==> config.mk <==
export PLATFORM = ihp-sg13g2
export DESIGN_NAME = bcd_scan_counter
export DESIGN_NICKNAME = d
export VERILOG_FILES = /design/src/rtl/bcd_scan_counter.sv
export SDC_FILE = /design/constraint.sdc
export NUM_CORES = 1
export LEC_CHECK = 0
export BUFFER_PORTS_ARGS = -buffer_cell sg13g2_buf_2
export CAP_MARGIN = 20
export CORE_ASPECT_RATIO = 1.4
export CORE_UTILIZATION = 55
export CTS_CLUSTER_DIAMETER = 120
export DETAILED_ROUTE_END_ITERATION = 10
export PLACE_DENSITY = 0.82
export SYNTH_ARGS = -nofsm -noshare
export SYNTH_HDL_FRONTEND = slang
export SYNTH_SLANG_ARGS = --single-unit
==> constraint.sdc <==
create_clock -name clk -period 1.13 [get_ports clk]
set_input_delay 0 -clock clk [delete_from_list [all_inputs] [get_ports clk]]
set_output_delay 0 -clock clk [all_outputs]
set_load 0.005 [all_outputs]
==> src/rtl/bcd_scan_counter.sv <==
// Four-digit BCD up/down counter with a free-running digit scanner.
// Outputs decode registered state only; wrap is a registered one-cycle pulse.
module bcd_scan_counter #(
    parameter int unsigned PRESCALE = 1000,
    parameter int unsigned SCAN_DIV = 250
) (
    input  logic       clk,
    input  logic       rst_n,
    input  logic       en,
    input  logic       up,
    input  logic       clear,
    output logic [3:0] digit,
    output logic [3:0] digit_sel,
    output logic       blank,
    output logic       wrap
);

    logic [3:0]  r_cnt [4];
    logic [15:0] r_presc;
    logic [15:0] r_scan_tmr;
    logic [1:0]  r_idx;
    logic        r_wrap;

    logic        w_tick;
    logic        w_scan_adv;
    logic        w_wraps;
    logic        w_blank;
    logic [3:0]  w_cnt_nxt [4];

    assign w_tick     = en && !clear && (r_presc == 16'(PRESCALE - 1));
    assign w_scan_adv = (r_scan_tmr == 16'(SCAN_DIV - 1));

    // Ripple a decimal carry/borrow upward; a carry out of the top digit means wrap.
    always_comb begin
        logic w_carry;
        w_carry = 1'b1;
        for (int unsigned i = 0; i < 4; i++) begin
            w_cnt_nxt[i] = r_cnt[i];
            if (w_carry) begin
                if (up) begin
                    if (r_cnt[i] == 4'd9) begin
                        w_cnt_nxt[i] = 4'd0;
                    end else begin
                        w_cnt_nxt[i] = r_cnt[i] + 4'd1;
                        w_carry      = 1'b0;
                    end
                end else begin
                    if (r_cnt[i] == 4'd0) begin
                        w_cnt_nxt[i] = 4'd9;
                    end else begin
                        w_cnt_nxt[i] = r_cnt[i] - 4'd1;
                        w_carry      = 1'b0;
                    end
                end
            end
        end
        w_wraps = w_carry;
    end

    always_ff @(posedge clk or negedge rst_n) begin
        if (!rst_n) begin
            for (int unsigned i = 0; i < 4; i++) r_cnt[i] <= '0;
            r_presc <= '0;
            r_wrap  <= 1'b0;
        end else if (clear) begin
            for (int unsigned i = 0; i < 4; i++) r_cnt[i] <= '0;
            r_presc <= '0;
            r_wrap  <= 1'b0;
        end else begin
            r_wrap <= w_tick && w_wraps;
            if (en) begin
                r_presc <= w_tick ? '0 : r_presc + 16'd1;
            end
            if (w_tick) begin
                for (int unsigned i = 0; i < 4; i++) r_cnt[i] <= w_cnt_nxt[i];
            end
        end
    end

    always_ff @(posedge clk or negedge rst_n) begin
        if (!rst_n) begin
            r_scan_tmr <= '0;
            r_idx      <= '0;
        end else if (w_scan_adv) begin
            r_scan_tmr <= '0;
            r_idx      <= r_idx + 2'd1;
        end else begin
            r_scan_tmr <= r_scan_tmr + 16'd1;
        end
    end

    // Blank when the selected digit and every digit above it are zero, except index 0.
    always_comb begin
        w_blank = (r_idx != 2'd0);
        for (int unsigned i = 0; i < 4; i++) begin
            if (i >= 32'(r_idx) && r_cnt[i] != 4'd0) w_blank = 1'b0;
        end
    end

    assign digit     = r_cnt[r_idx];
    assign digit_sel = 4'b0001 << r_idx;
    assign blank     = w_blank;
    assign wrap      = r_wrap;

endmodule

==> results of run 1 <==
==> routing by layer <==
metal	wire length [microns]	vias to the layer above
Metal3	3760	120
Metal5	12	-
Metal4	604	2
Metal1	-	1489
Metal2	6100	1301
==> path summary, 6_finish.rpt <==
path | depth (start not counted) | start | slack, ns | to
setup / recovery | 7 | r_presc[2] | -0.09 | r_cnt[12]
hold / removal | 3 | clear | 0.07 | r_cnt[1]
setup reg to reg | 7 | r_presc[2] | -0.09 | r_cnt[12]
hold reg to reg | 1 | r_scan_tmr[15] | 0.30 | r_scan_tmr[15]
max in group asynchronous | 4 | rst_n | 0.34 | r_cnt[1]
min in group asynchronous | 2 | rst_n | 0.34 | r_scan_tmr[12]
==> area by class of cell <==
type,count,area [sq um]
clock buffers,9,131
clock inverters,5,27.2
fillers,478,3250
inverters,14,78.0
multi-input cells,258,2960
flip-flops and latches,51,2520
repair buffers,124,1060
==> cell families (layout without fill, tap and decap cells) <==
| group | count (synthesis) | after routing | synth area share (%) |
|---|---|---|---|
| AOI/OAI and AO/OA | 57 | 57 | 10.3 |
| xor gates and xnor gates | 34 | 34 | 8.72 |
| buffers and inverters | 40 | 152 | 5.10 |
| DFF | 51 | 51 | 44.1 |
| muxes | 13 | 13 | 5.58 |
| and+or+nand+nor | 154 | 154 | 26.2 |
==> layout by cell type (no fill, tap or decap), types with 2 or more instances in the layout <==
cell type  Yosys  routed
buf_1         19      80
dfrbpq_1      51      40
buf_2          5      37
o21ai_1       32      32
nor2_1        34      30
xnor2_1       21      21
inv_1         14      18
nand3_1       18      18
nand2_1       14      13
xor2_1        13      13
nand3b_1      13      13
buf_4          2      11
dfrbpq_2       0      11
nand4_1       10      10
and2_1        11      10
a221oi_1      10      10
nor2b_1       10       9
a21oi_1       10       9
mux2_1         9       9
nor3_2         4       8
or2_1          8       8
nand2b_1       7       7
or3_1          5       5
nor4_2         2       4
mux4_1         4       4
nor2_2         0       4
a22oi_1        4       4
nor3_1         8       4
buf_8          0       4
or4_1          3       3
nor4_1         4       2
nand2_2        1       2
==> worst max-delay path, cell delays in order, from the launching register on <==
cell	delay, ns
dfrbpq_2	0.20
nand4_1	0.19
buf_2	0.13
nor3_2	0.12
buf_2	0.12
nand2_2	0.07
buf_8	0.09
o21ai_1	0.14
==> report_power, final <==
part	total, mW	switching (mW)	internal [mW]
clock	0.716	0.408	0.307
sequential	2.43	0.00317	2.43
combinational	0.120	0.0748	0.0452
total	3.27	0.486	2.78
==> Yosys cell counts (9+ instances only) <==
cell type	count	area share (%)
nand3_1	18	2.9
and2_1	11	1.8
a21oi_1	10	1.6
nand4_1	10	1.9
dfrbpq_1	51	44
buf_1	19	2.4
nor2_1	34	4.4
a221oi_1	10	2.6
mux2_1	9	2.9
nand3b_1	13	2.9
xnor2_1	21	5.4
o21ai_1	32	5.1
nand2_1	14	1.8
nor2b_1	10	1.6
xor2_1	13	3.3
inv_1	14	1.3
==> flip-flops by register name, indices dropped and copies added, names as in the netlist <==
signal / cells
r_idx: 2
r_scan_tmr: 16
r_cnt: 16
r_presc: 16
wrap: 1
==> repair_timing <==
| action | in CTS | in global routing |
|---|---|---|
| hold endpoints to repair | 3 | 0 |
| hold buffers | 1 | 0 |
| resized for setup | 17 | 35 |
| pin swaps | 8 | 28 |
| setup buffers | 7 | 18 |
| setup endpoints to repair | 13 | 39 |
==> impl_metrics.tcl, run 1 <==
set metrics [dict create \
    drtPass1Iterations 4 \
    area_delta_synth_final_pct 19.5 \
    die_w_microns 121 \
    yosys.cell_types.count 32 \
    wirelength_microns 10500 \
    hpwlAfterDp_microns 7480 \
    vias 2912 \
    drt-vias-per-instance 6.32 \
    core_sq_mm 0.0100 \
    die_y_microns 155 \
    critPathArrivalTime_ns 1.30 \
    status "complete, but fails checks" \
    synth_ff_type "dfrbpq_1" \
    grt_max_degree 9 \
    syn_area_sq_mm 0.00566 \
    post-route-util_pct 67.6 \
    numCtsBuffers 9 \
    tapCellCount 0 \
    cts_max_path_buffers 2 \
    rsz0062_at_grt "true" \
    relSlewSlack_pct 89.0 \
    io_pins 15 \
    path_class "register to register" \
    grtUsageTotal_pct 7.75 \
    port_buffers 14 \
    drv_fanout 0 \
    clock.fmax_mhz 823 \
    p_leak_nw 241 \
    cp.required_ns 1.21 \
    wire_per_inst_microns 22.7 \
    p_per_area_mw_per_mm2 483 \
    synthesis.nets 354 \
    clk_latency_ns 0.24 \
    overflow 0 \
    final.period_utilization_pct 108 \
    syn_area_per_cell_sq_um 16.2 \
    fin_area_sq_mm 0.00677 \
    ant_nets 0 \
    num_rows 31 \
    period_minus_slack_ns 1.22 \
    drc 0 \
    place_worst_setup_slack_ns -0.0569 \
    ys_warn_count 1 \
    cts-htree-levels 3 \
    min_path_type "input pin to register" \
    drive_gt1_share_pct 18.7 \
    use_metal2_pct 22.5 \
    synthCells 349 \
    antenna_cells 0 \
    clock-root-buffer "buf_4" \
    setup_viol 13 \
    holdWs_ns 0.0690 \
    dp.cells 421 \
    drt_iter0_drc 272 \
    grt_pass1_wl_microns 16600 \
    layout.nets 463 \
    first_global_vias 2746 \
    worst-slew-pin-transition_ns 0.276 \
    start_util_pct 56.5 \
    cp_max_fo 8 \
    cap_violations 0 \
    path_clk_slew_ns 0.05 \
    hold_violations 0 \
    irDropWorstVdd_v 0.00365 \
    use_metal3_pct 9.82 \
    cp-end-kind "register" \
    post_dp_cell_area_sq_mm 0.00621 \
    yosysSeqAreaShare_pct 44.1 \
    final_cells 461 \
    cts.sinks 51 \
    antenna_found_initial 0 \
    finalPower_mw 3.27 \
    critPathLaunchType "register" \
    finalSetupTns_ns -0.419 \
    cts_tree "done" \
    setup_ws_ns -0.0855 \
    violations "setup timing" \
    ys_seq_elements 51 \
    gp_congestion 0.452 \
    slew_viol_final 0 \
    use_metal4_pct 0 \
    top_usage_layer "Metal2" \
    die_area_sq_mm 0.0187 \
    finClkSkew_ns 0.00788 \
]
Power figures use the tool's default switching activity.
==> run 2, diff against run 1 <==
--- a/config.mk
+++ b/config.mk
@@ -11,6 +11,7 @@
 export CORE_UTILIZATION = 55
 export CTS_CLUSTER_DIAMETER = 120
 export DETAILED_ROUTE_END_ITERATION = 10
+export HOLD_SLACK_MARGIN = 0.1
 export PLACE_DENSITY = 0.82
 export SYNTH_ARGS = -nofsm -noshare
 export SYNTH_HDL_FRONTEND = slang
==> run 2 against run 1 <==
Worst setup slack better by 0.0018 ns. Core utilization is 0.42 points higher. Cell area is 0.62% higher. Register-to-register slack hardly changed. Hold slack better by 0.13 ns. Via count is 0.45% higher. Maximum frequency is 0.15% higher. The flow still finishes with violations (setup timing). Critical path depth is 1 higher. Combinational power is 7% higher. Clock power hardly changed. Cell count is 0.87% higher. First-iteration DRC count is 16% lower.
==> impl_metrics.tcl, run 2 (same netlist as run 1, synthesis figures left out) <==
set metrics [dict create \
    vias 2925 \
    final.fill_count 466 \
    numCtsBuffers 9 \
    layout_common_cells "81 x buf_1, 39 x dfrbpq_1, 38 x buf_2" \
    clock.fmax_mhz 824 \
    cts.sinks 51 \
    first_global_vias 2779 \
    io_pins 15 \
    tapCellCount 0 \
    wirelength_microns 10600 \
    layout_commonest_cell "buf_1" \
    core_sq_mm 0.0100 \
    hpwlAfterDp_microns 7480 \
    drv_fanout 0 \
    path_clk_slew_ns 0.05 \
    violations "setup timing" \
    die_w_microns 121 \
    cp_max_fo 2 \
    fin_area_sq_mm 0.00681 \
    antenna_found_initial 0 \
    finalSetupTns_ns -0.477 \
    use_metal3_pct 9.88 \
    drt_iter0_drc 229 \
    die_area_sq_mm 0.0187 \
    holdWs_ns 0.196 \
    drc 0 \
    port_buffers 14 \
    critPathArrivalTime_ns 1.33 \
    drive_gt1_share_pct 18.5 \
    wl_metal2_microns 6360 \
    cts_tree "done" \
    wire_per_inst_microns 22.8 \
    finalPower_mw 3.27 \
    irDropWorstVdd_v 0.00369 \
    critPathMaxStageDelay_ns 0.24 \
    top_regs "r_cnt x16, r_presc x16, r_scan_tmr x16" \
    hold_violations 0 \
    antenna_cells 0 \
    critPathSlowestCell "or4_1" \
    use_metal2_pct 22.6 \
    drt-vias-per-instance 6.29 \
    critPathLaunchType "register" \
    p_leak_nw 241 \
    post-route-util_pct 68.0 \
    overflow 0 \
    final.period_utilization_pct 107 \
    drtPass1Iterations 4 \
    worst-slew-pin-transition_ns 0.285 \
    top_usage_layer "Metal2" \
    grt_max_degree 9 \
    clock-root-buffer "buf_4" \
    cap_violations 0 \
    p_per_area_mw_per_mm2 481 \
    use_metal4_pct 0.222 \
    wl_metal3_microns 3750 \
    period_minus_slack_ns 1.21 \
    cp.required_ns 1.24 \
    layout.nets 467 \
    post_dp_cell_area_sq_mm 0.00621 \
    status "complete, but fails checks" \
    path_class "register to register" \
    wl_metal4_microns 491 \
    num_rows 31 \
    grtUsageTotal_pct 7.84 \
    min_path_type "input pin to register" \
    cts_max_path_buffers 2 \
    setup_viol 15 \
    ant_nets 0 \
    finClkSkew_ns 0.00584 \
    die_y_microns 155 \
    area_delta_synth_final_pct 20.3 \
    timing.critical_path.cells "or4_1 -> nor4_2 -> buf_1 -> buf_1 -> buf_2 -> a22oi_1 -> o21ai_1 -> a21oi_1" \
    setup_ws_ns -0.0836 \
    gp_congestion 0.452 \
    cp_common_cell "buf_1" \
    slew_viol_final 0 \
    cts-htree-levels 3 \
    grt_pass1_wl_microns 16800 \
    relSlewSlack_pct 88.7 \
    rsz0062_at_grt "true" \
    cp-end-kind "register" \
    start_util_pct 56.5 \
    clk_latency_ns 0.23 \
]
## run 2: changes by cell type in the layout (fill, tap and decap cells not counted), sizes merged
cell and change:
buf +1, dlygate4sd3 +3
## run 2: critical path, delay by kind of cell (launching register included)
family	cells	cell delay [ns]
buffers and inverters	3	0.24
flip-flops	1	0.19
AO/OA/AOI/OAI	3	0.29
AND/OR/NAND/NOR	2	0.37
## run 2: what timing repair did
item | 4_1_cts | 5_1_grt
gates resized for setup | 17 | 34
setup buffers | 7 | 19
endpoints found under the setup margin | 13 | 38
hold endpoints to repair | 8 | 0
hold buffers | 4 | 0
pin swaps | 8 | 26
## run 2: power by group
group | switching (mW) | internal [mW] | total, mW
combinational | 0.0773 | 0.0516 | 0.129
clock | 0.405 | 0.307 | 0.713
sequential | 0.00320 | 2.43 | 2.43
total | 0.486 | 2.79 | 3.27
## run 2: cell type report
class                   count  area [sq um]  share of cell area, %
flip-flops and latches     51          2520                   37.0
multi-input cells         258          2950                   43.4
inverters                  14          78.0                   1.15
clock inverters             5          27.2                  0.400
repair buffers            128          1100                   16.1
clock buffers               9           131                   1.92
## run 2: metrics by stage
stage / instances / worst slack, ns
2_1_floorplan: 349 / -0.0169
3_3_place_gp: 421 / -0.0289
3_5_place_dp: 421 / -0.0569
4_1_cts: 446 / -0.0263
5_1_grt: 465 / -0.129
6_report: 465 / -0.0836
## run 2: final timing paths
kind | startpoint | end | slack [ns] | cells after the start
worst max register to register | r_presc[13] | r_presc[9] | -0.08 | 8
min in group asynchronous | rst_n | r_scan_tmr[12] | 0.34 | 2
max in group asynchronous | rst_n | wrap | 0.34 | 4
worst min register to register | r_scan_tmr[14] | r_scan_tmr[14] | 0.30 | 1
worst max-delay path | r_presc[13] | r_presc[9] | -0.08 | 8
worst min-delay path | en | wrap | 0.20 | 6
## run 2: metal layers
layer / share of wire (%) / up-vias
Metal4: 4.6 / 3
Metal3: 35 / 91
Metal2: 60 / 1332
Metal5: 0.18 / -
Metal1: - / 1499
==> run 3, diff against run 2 <==
--- a/config.mk
+++ b/config.mk
@@ -10,9 +10,11 @@
 export CORE_ASPECT_RATIO = 1.4
 export CORE_UTILIZATION = 55
 export CTS_CLUSTER_DIAMETER = 120
+export CTS_CLUSTER_SIZE = 5
 export DETAILED_ROUTE_END_ITERATION = 10
+export GPL_TIMING_DRIVEN = 0
 export HOLD_SLACK_MARGIN = 0.1
-export PLACE_DENSITY = 0.82
+export PLACE_DENSITY = 0.89
 export SYNTH_ARGS = -nofsm -noshare
 export SYNTH_HDL_FRONTEND = slang
 export SYNTH_SLANG_ARGS = --single-unit
==> run 3 against run 2 <==
The flow still finishes with violations (setup timing). Global-route usage grew 0.88 points. Non-clock buffer count shrank 4. First-iteration DRC count grew 67%. Register-to-register slack lost 0.09 ns. Count of clock-buffer cells in the layout grew 2. Maximum frequency shrank 7.2%. Die area is the same. Via count grew 10%. Sequential power is essentially flat. Cell count shrank 0.43%.
==> impl_metrics.tcl, run 3 (same netlist as run 1, synthesis figures left out) <==
set metrics [dict create \
    status "complete, but fails checks" \
    violations "setup timing" \
    combPwrFrac_pct 4.0 \
    die_w_microns 121 \
    overflow 0 \
    relSlewSlack_pct 90.0 \
    drt_iter0_drc 382 \
    clock-root-buffer "buf_4" \
    final_cells 463 \
    grt_max_degree 9 \
    timing.critical_path.cells "buf_8 -> buf_8 -> nand3_1 -> a21oi_2 -> and4_1 -> buf_8 -> mux2_1 -> nor2b_1" \
    place_worst_setup_slack_ns -0.334 \
    layout_commonest_cell "buf_1" \
    drt-vias-per-instance 6.97 \
    finClkSkew_ns 0.00691 \
    cap_violations 0 \
    holdWs_ns 0.119 \
    drv_fanout 0 \
    period_minus_slack_ns 1.31 \
    seq_power_share_pct 73.5 \
    p_leak_nw 242 \
    core_sq_mm 0.0100 \
    grt_pass1_wl_microns 18400 \
    clkPwrFrac_pct 22.5 \
    p_per_area_mw_per_mm2 474 \
    path_class "register to register" \
    slew_viol_final 0 \
    first_global_vias 2810 \
    path_clk_slew_ns 0.05 \
    fin_area_sq_mm 0.00699 \
    drtPass1Iterations 5 \
    power.switching_mw 0.505 \
    finalSetupTns_ns -1.39 \
    die_y_microns 155 \
    rsz0062_at_grt "true" \
    critPathArrivalTime_ns 1.43 \
    cp_max_fo 8 \
    critPathMaxStageDelay_ns 0.23 \
    min_path_type "input pin to async pin" \
    cp_common_cell "buf_8" \
    drc 0 \
    wirelength_microns 12800 \
    setup_viol 22 \
    vias 3229 \
    cts_tree "done" \
    antenna_found_initial 0 \
    antenna_cells 0 \
    sw_frac_of_total_pct 15.3 \
    ant_nets 0 \
    power.internal_mw 2.81 \
    finalPower_mw 3.31 \
    post_dp_cell_area_sq_mm 0.00605 \
    cts_max_path_buffers 2 \
    dp.cells 394 \
    io_pins 15 \
    grtUsageTotal_pct 8.72 \
    area_delta_synth_final_pct 23.5 \
    cts.sinks 51 \
    cts-htree-levels 3 \
    clk_latency_ns 0.24 \
    cp.required_ns 1.26 \
    start_util_pct 56.5 \
    worst-slew-pin-transition_ns 0.250 \
    numCtsBuffers 9 \
    final.period_utilization_pct 116 \
    layout.nets 463 \
    layout_common_cells "71 x buf_1, 33 x buf_2, 33 x dfrbpq_1" \
    setup_ws_ns -0.177 \
    gp_congestion 0.452 \
    hold_violations 0 \
    clock.fmax_mhz 765 \
    top_regs "r_cnt x16, r_presc x16, r_scan_tmr x16" \
    irDropWorstVdd_v 0.00346 \
    cp-end-kind "register" \
    die_area_sq_mm 0.0187 \
    critPathSlowestCell "dfrbpq_1" \
    port_buffers 13 \
    post-route-util_pct 69.8 \
    hpwlAfterDp_microns 7680 \
    drive_gt1_share_pct 22.9 \
    tapCellCount 0 \
    critPathLaunchType "register" \
    num_rows 31 \
    wire_per_inst_microns 27.6 \
]
==> run 3: changes by cell type in the layout (fill, tap and decap cells not counted), sizes merged <==
| cell | change |
|---|---|
| buf | -2 |
==> run 3: critical path: cells and delay by family (launching register included) <==
family,cells,cell delay [ns]
and+or+nand+nor,3,0.42
buffers and inverters,3,0.29
DFF,1,0.23
muxes,1,0.17
AOI/OAI and AO/OA,1,0.10
==> run 3: layout make-up <==
cell class,instances,area [sq um]
plain buffers,21,212
clock buffers,11,145
clock inverters,5,27.2
fillers,417,3020
inverters,14,81.6
multi-input cells,258,2980
flip-flops and latches,51,2530
repair buffers,103,1010
==> run 3: routing by layer <==
layer	share of wire (%)	vias to the layer above	track usage (%)	routed length [microns]
Metal3	34	262	10.6	4390
Metal1	-	1488	-	-
Metal2	53	1475	25.3	6730
Metal5	0.023	-	0	3
Metal4	13	4	0.493	1660
==> run 3: timing repair <==
action | CTS | global route
hold endpoints to repair | 11 | 0
endpoints found under the setup margin | 32 | 40
resized for setup | 52 | 42
setup buffers | 34 | 22
hold buffers | 4 | 0
pin swaps | 23 | 29
==> run 3: path summary, 6_finish.rpt <==
| path | startpoint | slack [ns] | to | depth (start not counted) |
|---|---|---|---|---|
| min reg2reg | r_scan_tmr[0] | 0.29 | r_scan_tmr[0] | 1 |
| min | rst_n | 0.12 | r_scan_tmr[14] | 2 |
| max in group asynchronous | rst_n | 0.33 | r_presc[14] | 4 |
| max reg2reg | r_cnt[4] | -0.18 | r_cnt[1] | 8 |
| max | r_cnt[4] | -0.18 | r_cnt[1] | 8 |
| min in group clk | clear | 0.26 | r_cnt[8] | 6 |
==> run 3: power by group through the flow <==
stage               registers [mW]  clock network [mW]  logic (mW)
floorplan                     2.47                   0      0.0527
global placement              2.47                   0      0.0931
detailed placement            2.47                   0       0.110
CTS                           2.43               0.745       0.122
global route                  2.43               0.823       0.147
finish                        2.43               0.746       0.134
